`config.mk`:
```
export PLATFORM = ihp-sg13g2
export DESIGN_NAME = button_conditioner
export DESIGN_NICKNAME = d
export VERILOG_FILES = /design/src/rtl/sortvis_pkg.sv /design/src/rtl/debounce_channel.sv /design/src/rtl/button_conditioner.sv
export SDC_FILE = /design/constraint.sdc
export NUM_CORES = 1
export LEC_CHECK = 0
export ABC_AREA = 1
export BUFFER_PORTS_ARGS = -buffer_cell sg13g2_buf_4
export CORE_UTILIZATION = 55
export DETAILED_ROUTE_END_ITERATION = 16
export GPL_TIMING_DRIVEN = 0
export PLACE_DENSITY_LB_ADDON = 0.15
export SLEW_MARGIN = 20
export SYNTH_ARGS = -nofsm -noshare
export SYNTH_HDL_FRONTEND = slang
export SYNTH_SLANG_ARGS = --single-unit
```
`constraint.sdc`:
```
create_clock -name clk -period 4.7 [get_ports clk]
set_input_delay 0.235 -clock clk [delete_from_list [all_inputs] [get_ports clk]]
set_output_delay 0.235 -clock clk [all_outputs]
set_load 0.05 [all_outputs]
```
`src/rtl/sortvis_pkg.sv`:
```
// Shared definitions for the sorting visualiser front end: button indices,
// repeat FSM encoding and a counter-width helper.
package sortvis_pkg;

  localparam int BTN_C = 0;
  localparam int BTN_R = 1;
  localparam int BTN_L = 2;

  typedef enum logic [1:0] {
    ST_IDLE       = 2'd0,
    ST_HOLD       = 2'd1,
    ST_REPEAT     = 2'd2,
    ST_HELD_NOREP = 2'd3
  } rep_state_e;

  // Bits needed to hold values 0..n-1, never less than one bit.
  function automatic int cnt_width(input int n);
    return (n > 1) ? $clog2(n) : 1;
  endfunction

endpackage

```
`src/rtl/debounce_channel.sv`:
```
// One button channel: 2-flop synchroniser, stability counter, debounced level
// and registered press/release pulses. rise/fall flag next cycle's edges.
module debounce_channel
  import sortvis_pkg::*;
#(
  parameter int DEBOUNCE_CYCLES = 1_000_000
) (
  input  logic clk,
  input  logic reset,
  input  logic btn_raw,
  output logic level,
  output logic press,
  output logic rel,
  output logic rise,
  output logic fall
);

  localparam int CNT_W = cnt_width(DEBOUNCE_CYCLES + 1);

  logic             sync1_q, sync2_q;
  logic             stable_q, stable_d;
  logic [CNT_W-1:0] cnt_q, cnt_d;
  logic             press_q, press_d;
  logic             rel_q, rel_d;

  always_comb begin
    // NOTE: every output of this block gets a default first; a path that
    // left one unassigned would infer a latch.
    stable_d = stable_q;
    cnt_d    = '0;
    if (sync2_q != stable_q) begin
      if (cnt_q == CNT_W'(DEBOUNCE_CYCLES)) stable_d = sync2_q;
      else                                  cnt_d    = cnt_q + 1'b1;
    end
    press_d = stable_d & ~stable_q;
    rel_d   = ~stable_d & stable_q;
  end

  always_ff @(posedge clk) begin
    // NOTE: non-blocking assignments so every flop samples pre-edge values;
    // the synchroniser chain depends on it.
    if (reset) begin
      sync1_q  <= 1'b0;
      sync2_q  <= 1'b0;
      stable_q <= 1'b0;
      cnt_q    <= '0;
      press_q  <= 1'b0;
      rel_q    <= 1'b0;
    end else begin
      sync1_q  <= btn_raw;
      sync2_q  <= sync1_q;
      stable_q <= stable_d;
      cnt_q    <= cnt_d;
      press_q  <= press_d;
      rel_q    <= rel_d;
    end
  end

  assign level = stable_q;
  assign press = press_q;
  assign rel   = rel_q;
  assign rise  = press_d;
  assign fall  = rel_d;

endmodule

```
`src/rtl/button_conditioner.sv`:
```
// Debounced level, press/release pulses and auto-repeat fire pulses for the
// push buttons; one debounce channel and one repeat FSM per button.
module button_conditioner
  import sortvis_pkg::*;
#(
  parameter int N_BTN           = 3,
  parameter int DEBOUNCE_CYCLES = 1_000_000,
  parameter int REPEAT_DELAY    = 50_000_000,
  parameter int REPEAT_PERIOD   = 10_000_000
) (
  input  logic             clk,
  input  logic             reset,
  input  logic [N_BTN-1:0] btn_in,
  input  logic [N_BTN-1:0] repeat_en,
  output logic [N_BTN-1:0] btn_level,
  output logic [N_BTN-1:0] btn_press,
  output logic [N_BTN-1:0] btn_release,
  output logic [N_BTN-1:0] btn_fire
);

  localparam int REP_MAX = (REPEAT_DELAY > REPEAT_PERIOD) ? REPEAT_DELAY : REPEAT_PERIOD;
  localparam int REP_W   = cnt_width(REP_MAX);

  for (genvar g = 0; g < N_BTN; g++) begin : g_chan
    logic             rise, fall;
    rep_state_e       state_q, state_d;
    logic [REP_W-1:0] cnt_q, cnt_d;
    logic             fire_q, fire_d;

    debounce_channel #(
      .DEBOUNCE_CYCLES(DEBOUNCE_CYCLES)
    ) u_debounce (
      .clk    (clk),
      .reset  (reset),
      .btn_raw(btn_in[g]),
      .level  (btn_level[g]),
      .press  (btn_press[g]),
      .rel    (btn_release[g]),
      .rise   (rise),
      .fall   (fall)
    );

    // Release beats everything, then a dropped enable, then the timed fire.
    always_comb begin
      state_d = state_q;
      cnt_d   = cnt_q;
      fire_d  = 1'b0;
      unique case (state_q)
        ST_IDLE: begin
          cnt_d = '0;
          if (rise) begin
            fire_d  = 1'b1;
            state_d = repeat_en[g] ? ST_HOLD : ST_HELD_NOREP;
          end
        end
        ST_HOLD: begin
          if (fall) begin
            state_d = ST_IDLE;
            cnt_d   = '0;
          end else if (!repeat_en[g]) begin
            state_d = ST_HELD_NOREP;
            cnt_d   = '0;
          end else if (cnt_q == REP_W'(REPEAT_DELAY - 1)) begin
            fire_d  = 1'b1;
            cnt_d   = '0;
            state_d = ST_REPEAT;
          end else begin
            cnt_d = cnt_q + 1'b1;
          end
        end
        ST_REPEAT: begin
          if (fall) begin
            state_d = ST_IDLE;
            cnt_d   = '0;
          end else if (!repeat_en[g]) begin
            state_d = ST_HELD_NOREP;
            cnt_d   = '0;
          end else if (cnt_q == REP_W'(REPEAT_PERIOD - 1)) begin
            fire_d = 1'b1;
            cnt_d  = '0;
          end else begin
            cnt_d = cnt_q + 1'b1;
          end
        end
        ST_HELD_NOREP: begin
          cnt_d = '0;
          if (fall) state_d = ST_IDLE;
        end
        default: begin
          state_d = ST_IDLE;
          cnt_d   = '0;
        end
      endcase
    end

    always_ff @(posedge clk) begin
      if (reset) begin
        state_q <= ST_IDLE;
        cnt_q   <= '0;
        fire_q  <= 1'b0;
      end else begin
        state_q <= state_d;
        cnt_q   <= cnt_d;
        fire_q  <= fire_d;
      end
    end

    assign btn_fire[g] = fire_q;
  end

endmodule

```
Yosys cells after proc, flatten, opt, wreduce, memory -nomap -nowiden
Cells that the tools add are included.
{"block": "word_totals", "reg_bits": 162, "input_bits": 8, "out_inout_bits": 12, "elab_cells": 171}
{"block": "classes", "n_addsub": 6, "n_eq_ne": 33, "n_mux": 78, "bitwise": 15, "reduce_logical": 12}
{"cell": "26-bit 2-to-1 mux", "count": 18}
{"cell": "26-bit one-hot mux with 3 select lines", "count": 3}
{"cell": "26-bit by 1-bit adder with 26-bit output (second input constant)", "count": 3}
{"cell": "26-bit by 24-bit equality test with 1-bit output (second input constant)", "count": 3}
{"cell": "26-bit equality test (second input constant)", "count": 3}
{"cell": "20-bit by 1-bit adder with 20-bit output (second input constant)", "count": 3}
{"cell": "20-bit equality test (second input constant)", "count": 3}
{"cell": "2-bit 2-to-1 mux", "count": 24}
{"cell": "1-bit 2-to-1 mux", "count": 27}
{"cell": "2-bit one-hot mux with 4 select lines", "count": 3}
{"cell": "2-bit equality test (second input constant)", "count": 6}
{"cell": "2-bit by 1-bit inequality test with 1-bit output (second input constant)", "count": 6}
{"cell": "4-bit by 3-bit inequality test with 1-bit output (second input constant)", "count": 3}
{"cell": "4-bit AND reduction", "count": 3}
{"cell": "3-bit by 2-bit inequality test with 1-bit output (second input constant)", "count": 3}
{"cell": "1-bit inverter", "count": 9}
{"cell": "1-bit one-hot mux with 3 select lines", "count": 3}
{"cell": "3-bit OR reduction", "count": 3}
{"cell": "1-bit bitwise AND", "count": 6}
{"cell": "2-bit by 1-bit equality test with 1-bit output (second input constant)", "count": 3}
{"cell": "2-bit zero test", "count": 3}
{"cell": "2-bit OR reduction", "count": 3}
{"cell": "1-bit inequality test", "count": 3}

Logic depth before layout (Yosys ltp)
Gate-level depths: netlist of the first run.
{"block": "logic_depth", "ltp_word": 7, "mapped_depth": 14, "mapped_depth_nobuf": 14}

By module
From an unflattened synthesis of the first run, not the netlist that was laid out.
{"block": "hier_totals", "cells_unflattened": 954, "area_unflattened_um2": 14460.7}
{"module": "button_conditioner", "n_inst": 1, "cells_each": 574, "area_per_inst_um2": 8231.9, "seq_area_each_um2": 4262.0}
{"module": "debounce_channel (g_chan[0].u_debounce ...)", "n_inst": 2, "cells_each": 126, "area_per_inst_um2": 2075.7, "seq_area_each_um2": 1224.7}
{"module": "debounce_channel (g_chan[2].u_debounce)", "n_inst": 1, "cells_each": 128, "area_per_inst_um2": 2077.5, "seq_area_each_um2": 1224.7}

Worst setup path after synthesis of the first run
OpenSTA, ideal clock, no wires.
{"block": "synth_timing", "kind": "flip-flop to flip-flop", "from": "reg g_chan[2].cnt_q[0]", "to": "reg g_chan[2].cnt_q[25]", "setup_ns": 0.119, "arrival_time_ns": 1.579, "t_required_ns": 4.581, "setup_slack_ns": 3.002, "stages_incl_launch_ff": 12, "n_path_buf": 0, "synth_period_minus_slack_ns": 1.698, "path_cell_list": "dfrbpq_1 nand2_2 nor3_2 nand4_1 nor3_2 nand3_1 nor3_2 nand3_1 nor3_2 and2_1 nor2_2 nor2_2"}
{"block": "synth_via", "elab_chain_len": 5, "elab_cells_between_ends": 10, "cone_classes": "add/sub (1); eq/ne (2); mux (7)"}
{"item": "from (decl)", "line": "button_conditioner.sv:27", "source": "logic [REP_W-1:0] cnt_q, cnt_d;"}
{"item": "from (signal assigned)", "line": "button_conditioner.sv:103", "source": "cnt_q <= cnt_d;"}
{"item": "26-bit by 1-bit adder with 26-bit output (tied with other cells)", "line": "button_conditioner.sv:68, button_conditioner.sv:82"}
{"item": "26-bit 2-to-1 mux (on tied branches)", "line": "button_conditioner.sv:63, button_conditioner.sv:78"}
{"item": "26-bit 2-to-1 mux (on tied branches)", "line": "button_conditioner.sv:60, button_conditioner.sv:75"}
{"item": "26-bit 2-to-1 mux (on tied branches)", "line": "button_conditioner.sv:57, button_conditioner.sv:72"}
{"item": "26-bit one-hot mux with 3 select lines (*)", "line": "button_conditioner.sv:48", "source": "unique case (state_q)"}
Every way passes the cells marked *; elsewhere a longest branch is shown, timed or not.
A chain may end at the register's enable or synchronous reset.

Worst setup path after layout of the first run
Same ends and word-level chain as after synthesis.

==> summary.txt, run 1 <==
Outcome
  – Run status: finished, violations left
  – Failing checks: fanout limit

Floorplan
  – Tapcells: 0
  – Core area: 25,700 sq um
  – Initial Utilization: 56.2%
  – I/O pins: 20
  – Die height: roughly 200 um
  – Die outline area: 38,800 sq um
  – Die W: between 150 and 200 um
  – Row cnt: 42

Placement
  – Buffers on Ports: 18
  – Hpwl dp: 15,400 um
  – Cells after DPL: 1,161
  – Final Wtd Congestion: 0.454

Power
  – Pwr Density: 196 nW/um^2
  – Leak pwr: 588 nW
  – Tot Pwr: 3.42 mW
  – Peak VDD IR: about 7500 uV

Timing
  – Skew final: 0.0156 ns
  – Tmin final: 2.04 ns
  – Slew Limit Fails: 0
  – Final Hold Viols: 0
  – Final period util: 43.4%
  – Worst Max-Slew Pin Slew: between 0.3 and 0.4 ns
  – Worst slew margin: between 80 and 90%
  – TNS Setup: 0 ns
  – Unrepaired setup endpoints after global routing: false
  – Max-fanout violation count: 1
  – Setup Viol. Count Final: 0
  – Fmax: 0.490 GHz
  – Hold slack: 0.0240 ns

Setup path
  – Worst Path Arrival: 2.29 ns
  – Critical path capture point type: register
  – CP required: 4.95 ns
  – CP startpoint kind: register
  – R2R depth: 11
  – Critical path class: register to register
  – Reg2Reg Launch Point: g_chan[2].cnt_q[0]$_SDFF_PP0_
  – CP Launch Point: g_chan[2].cnt_q[0]$_SDFF_PP0_
  – CP max stage cell: nand4_1
  – Ordered cell list for the critical path: nand2_2, nor3_2, nand4_1, nor3_2, nand3_1, nor3_2, nand3_1, nor3_2, and2_1, nor2_2, nor2_2
  – Crit path top cell by count: nor3_2
  – Worst-path fanout max: 5
  – Largest stage delay on the critical path: roughly 0.25 ns

Synthesis
  – Simple-gate share of the synthesized area: 32.6%
  – Yosys Warn Count: 1
  – Largest family of logic cells by synthesized area: simple AND/OR/NAND/NOR gates
  – Cells after Synth: 971
  – Compound-Gate Fraction of Synth Area: under 10%
  – Flops & latches, synth: 162
  – Netlist Area Pre-Place: 14,400 sq um
  – Multiplexer share of the synthesized area: 0%
  – Register area share after synthesis: 55.0%
  – Post-synthesis area per instance: 14.9 sq um
  – Yosys cell types: 23
  – XOR/XNOR Fraction of Synth Area: 0.603%

Detailed routing
  – Via density: approximately 5
  – DRC: 0
  – Routed wire length: just over 20,000 um
  – Via count: just over 6,000
  – DRT Pass-1 Iters: 5
  – Initial DRC Count: 240
  – Routed Antenna Nets: 0
  – Drt wl/cell: 16.8 um

Layout
  – Layout Area Growth over Synthesis: 21.2%
  – Commonest non-fill, non-tap cells in the layout: nor2_1, inv_1, dfrbpq_1, tiehi, nor3_1
  – Most common cell after layout, fill and taps aside: nor2_1
  – Final core occ: 68.1%
  – Fillers: between 1,000 and 1,500
  – Fin cells: 1,214
  – Share of cells above drive strength 1: 8.24%
  – Nets: 1,222
  – Antenna cells: 0

Clocking
  – CTS tree: done
  – Max H-tree Level: 5
  – Cts bufs inserted: 49
  – Clock Latency Late Sink: 0.38 ns
  – Max clock buf depth: 3
  – PostCTS Resize Cnt: 0
  – # clock sinks: about 160
  – Root Buffer: buf_8
  – Clock Pin Slew Worst Setup and Hold Paths: roughly 0.03 ns

Global route
  – Initial antenna violation count: 0
  – First-pass GRT wire length: 34,700 um
  – Pin count of the biggest net entering global routing: 17
  – Number of global-route vias before repair: 6,445
  – Total grt overflow: 0
  – Total global-route track usage: 7.27%

Worst hold path
  – Hold path cells: 2
  – Tightest Hold Check Type: input pin to register
  – Worst Min Path Start: btn_in[2]

Job
  – Max-Cap Viols: 0
[stage by stage]
stage	worst slack [ns]	area, sq um
floorplan	3.00	15600
global placement	2.68	15900
detailed placement	2.66	16000
CTS	2.63	17500
global route	2.35	17500
finish	2.66	17500
[timing repair]
item | 4_1_cts | 5_1_grt
hold endpoints to repair | 1 | 1
hold buffers | 1 | 1
setup buffers | 0 | 0
[kinds of logic after synthesis]
group	count (synthesis)
buffers and inverters	189
xor gates and xnor gates	6
AOI/OAI and AO/OA	68
DFF	162
and+or+nand+nor	545
other	1
[cells in the mapped netlist]
master    count  share of area (%)
nand2_1      80                4.0
nand3_1      39                2.5
a21o_1        3               0.26
nor3_1      125                7.9
and2_1       10               0.63
nand4_1      18                1.4
and3_1        1              0.088
o21ai_1      20                1.3
nand2b_1      6               0.38
a22oi_1       4               0.30
buf_1        25                1.3
nand2_2       4               0.30
nor2_2        4               0.30
a21oi_1      41                2.6
nor4_1       17                1.3
nor3_2       24                2.7
nor2b_2       1              0.088
dfrbpq_1    162                 55
tiehi         1              0.050
xnor2_1       6               0.60
inv_1       164                6.2
nor2_1      197                9.9
nor2b_1      19                1.2
[path summary, 6_finish.rpt]
check | slack, ns | end
worst max-delay path | 2.66 | g_chan[2].cnt_q[25]$_SDFF_PP0_
worst min-delay path | 0.02 | g_chan[2].u_debounce.sync1_q$_SDFF_PP0_
worst max register to register | 2.66 | g_chan[2].cnt_q[25]$_SDFF_PP0_
worst min register to register | 0.26 | g_chan[1].u_debounce.sync2_q$_SDFF_PP0_
[critical path: cells and delay by family (launching register included)]
family | cells | cell delay (ns)
simple gates | 11 | 1.71
flops | 1 | 0.20
[state kept, by name (all words and copies together) (netlist names)]
signal and count:
g_chan.cnt_q 78, g_chan.u_debounce.cnt_q 60, g_chan.u_debounce.rel 3, g_chan.u_debounce.level 3, g_chan.u_debounce.sync1_q 3, g_chan.u_debounce.sync2_q 3, g_chan.u_debounce.press 3, g_chan.fire_q 3
g_chan.state_q 6
[layer usage]
| metal | GRT usage (%) | up-vias | wire (um) |
|---|---|---|---|
| Metal5 | 0 | - | 0 |
| Metal4 | 0 | 0 | 338 |
| Metal3 | 11.7 | 74 | 8780 |
| Metal2 | 18.0 | 2573 | 11200 |
| Metal1 | - | 3569 | - |
[area by class of cell]
| type | count | area (sq um) | share of cell area, % |
|---|---|---|---|
| multi-input combinational | 619 | 5420 | 31.0 |
| buffer | 25 | 181 | 1.04 |
| timing repair buffer | 31 | 374 | 2.14 |
| tie | 162 | 1180 | 6.72 |
| clock inverter | 2 | 10.9 | 0.0622 |
| sequential | 162 | 7940 | 45.4 |
| inverter | 164 | 893 | 5.10 |
| clock buffer | 49 | 1500 | 8.60 |
[report_power, final]
group / switching [mW] / internal [mW] / total [mW]
registers: 0.00456 / 1.88 / 1.89
logic: 0.0576 / 0.0243 / 0.0820
clock network: 0.444 / 1.01 / 1.45
Note: power is estimated with default switching activity, not from simulation.
==> run 2, diff against run 1 <==
==> constraint.sdc (replaced) <==
create_clock -name clk -period 1.7 [get_ports clk]
set_input_delay 0.085 -clock clk [delete_from_list [all_inputs] [get_ports clk]]
set_output_delay 0.085 -clock clk [all_outputs]
set_load 0.05 [all_outputs]
==> run 2 against run 1 <==
The flow still finishes with violations (fanout limit). Die area did not move. Via count rose by 13%. Wire length rose by 15%. Clock skew fell by 0.0097 ns. Register-to-register slack got worse by 2.6 ns. Fmax rose by 21%. Final area rose by 8.2%. First-iteration DRC count rose by 51%. Critical path type unchanged.
==> summary.txt, run 2 (synthesis gave the netlist of run 1 again) <==
Timing
  – Max-fanout violation count: 1 (unchanged)
  – Skew final: 0.00587 ns (-0.00972 ns)
  – Worst slew margin: 86.2% (-1.1 points)
  – Final period util: 98.8% (+55 points)
  – Final Hold Viols: 0 (unchanged)
  – Slew Limit Fails: 0 (unchanged)
  – TNS Setup: 0 ns (unchanged)
  – Hold slack: 0.0545 ns (+0.0304 ns)
  – Worst Max-Slew Pin Slew: 0.345 ns (+0.0285 ns)
  – Unrepaired setup endpoints after global routing: true
  – Tmin final: 1.68 ns (-0.359 ns)
  – Setup Viol. Count Final: 0 (unchanged)
  – Fmax: 0.595 GHz (+21%)

Layout
  – Layout Area Growth over Synthesis: 31.1%
  – Most common cell after layout, fill and taps aside: nor2_1
  – Nets: 1,372 (+12%)
  – Antenna cells: 0 (unchanged)
  – Top Registers: g_chan.cnt_q (78), g_chan.u_debounce.cnt_q (60), g_chan.state_q (6)
  – Fin cells: 1,364 (+12%)
  – Commonest non-fill, non-tap cells in the layout: nor2_1, buf_1, tiehi
  – Max FFs per register: 78 (unchanged)
  – Share of cells above drive strength 1: 12.8% (+4.6 points)
  – Post-route cell area: 18,900 sq um (+8.2%)
  – Top reg by flops: g_chan.cnt_q
  – Fillers: 1,178 (-7.9%)

Global route
  – Total global-route track usage: 7.81% (+0.54 points)
  – First-pass GRT wire length: 37,200 um (+7.1%)
  – Initial antenna violation count: 0 (unchanged)
  – Total grt overflow: 0 (unchanged)
  – Number of global-route vias before repair: 6,802 (+5.5%)
  – Pin count of the biggest net entering global routing: 17 (unchanged)

Detailed routing
  – Metal3 wire len: 9490 um (+8.1%)
  – DRT Pass-1 Iters: 5 (unchanged)
  – DRC: 0 (unchanged)
  – Via density: 5.13 (+0.26%)
  – Uppermost routed layer: Metal4
  – Routed Antenna Nets: 0 (unchanged)
  – Initial DRC Count: 363 (+51%)
  – Metal4 wire length: 665 um (+97%)
  – Via count: 7,002 (+13%)
  – Routed wire length: 23,500 um (+15%)
  – WL Metal2: 13,300 um (+19%)
  – Drt wl/cell: 17.2 um (+2.7%)

Floorplan
  – Core area: 25,700 sq um (unchanged)
  – Die outline area: 38,800 sq um (unchanged)
  – Tapcells: 0 (unchanged)
  – I/O pins: 20 (unchanged)
  – Die W: 197 um (unchanged)
  – Die height: 197 um (unchanged)
  – Initial Utilization: 56.2% (unchanged)
  – Row cnt: 42 (unchanged)

Clocking
  – Max clock buf depth: 3 (unchanged)
  – Clock Pin Slew Worst Setup and Hold Paths: 0.03 ns (about the same)
  – CTS tree: done
  – Max H-tree Level: 5 (unchanged)
  – # clock sinks: 162 (unchanged)
  – Clock Latency Late Sink: 0.37 ns (about the same)
  – Cts bufs inserted: 49 (unchanged)
  – Root Buffer: buf_8

Setup path
  – Crit path top cell by count: nor3_2
  – Largest stage delay on the critical path: 0.19 ns (-0.06 ns)
  – Worst Path Arrival: 1.93 ns (-0.36 ns)
  – Critical path capture point type: register
  – Worst Path Buf+Inv: 2 (+2)
  – R2R depth: 12 (+1)
  – Critical path class: register to register
  – Crit path depth: 12 (+1)
  – CP required: 1.95 ns (-3.00 ns)
  – CP max stage cell: dfrbpq_1
  – Ordered cell list for the critical path: nand2_2, nor3_2, nand4_1, buf_1, nor3_2, nand3_1, nor3_2, nand3_1, nor3_2, buf_2, and2_1, nor3_1
  – Top cell family by delay on the critical path: simple AND/OR/NAND/NOR gates
  – Worst-path fanout max: 4 (-1)
  – CP startpoint kind: register

Placement
  – Placed instance area: 16,000 sq um (unchanged)
  – Cells after DPL: 1,161 (unchanged)
  – Final Wtd Congestion: 0.454 (unchanged)
  – Buffers on Ports: 18 (unchanged)
  – Hpwl dp: 15,400 um (unchanged)

Outcome
  – Run status: finished, violations left
  – Failing checks: fanout limit

Job
  – Max-Cap Viols: 0 (unchanged)

Power
  – Tot Pwr: 9.50 mW (+180%)
  – Pwr Density: 502 nW/um^2 (+160%)
  – Peak VDD IR: 25,800 uV (+240%)
  – Leak pwr: 522 nW (-11%)

Worst hold path
  – Hold path cells: 3 (+1)
  – Tightest Hold Check Type: input pin to register
[run 2: cell types whose count changed in the layout (fill, tap and decap cells not counted), sizes merged]
cell	before	now
buf	103	248
dlygate4sd3	2	7
[run 2: routing by layer]
layer	vias to the layer above	GRT usage, %
Metal5	-	0
Metal1	3870	-
Metal4	0	0.0912
Metal2	2979	20.0
Metal3	153	12.0
[run 2: per-stage QoR]
step                      worst slack (ns)  utilization, %
after floorplan                    0.00238               -
after global placement              -0.322            61.8
after detailed placement            -0.343            62.1
after CTS                          -0.0248            70.6
after global routing               -0.0968            73.7
final                               0.0197            73.7
[run 2: final timing paths]
| check | end | slack, ns | startpoint |
|---|---|---|---|
| setup / recovery | g_chan[1].cnt_q[23]$_SDFF_PP0_ | 0.02 | g_chan[1].cnt_q[1]$_SDFF_PP0_ |
| hold / removal | g_chan[0].u_debounce.level$_SDFF_PP0_ | 0.05 | reset |
| setup reg to reg | g_chan[1].cnt_q[23]$_SDFF_PP0_ | 0.02 | g_chan[1].cnt_q[1]$_SDFF_PP0_ |
| hold reg to reg | g_chan[1].u_debounce.sync2_q$_SDFF_PP0_ | 0.26 | g_chan[1].u_debounce.sync1_q$_SDFF_PP0_ |
[run 2: what timing repair did]
| item | CTS | global route |
|---|---|---|
| setup endpoints to repair | 44 | 113 |
| setup buffers | 69 | 84 |
| resized for setup | 9 | 66 |
| pin swaps | 38 | 66 |
| hold buffers | 7 | 0 |
| hold endpoints to repair | 10 | 0 |
[run 2: area by class of cell]
class	instances	area [sq um]	share of cell area, %
Sequential cell	162	7960	42.1
Multi-Input combinational cell	619	5650	29.8
Clock inverter	2	10.9	0.0575
Timing Repair Buffer	181	1530	8.11
Buffer	25	191	1.01
Inverter	164	907	4.79
Tie cell	162	1180	6.21
Clock buffer	49	1500	7.95
[run 2: worst register-to-register path: stages (launching register included)]
cell and delay, ns:
dfrbpq_1 0.19, nand2_2 0.07, nor3_2 0.15, nand4_1 0.15, buf_1 0.11, nor3_2 0.09
nand3_1 0.12, nor3_2 0.16, nand3_1 0.14, nor3_2 0.15, buf_2 0.12, and2_1 0.09
nor3_1 0.03
[run 2: report_power, final]
group	switching, mW	internal [mW]
sequential	0.0131	5.21
clock	1.24	2.79
combinational	0.167	0.0783
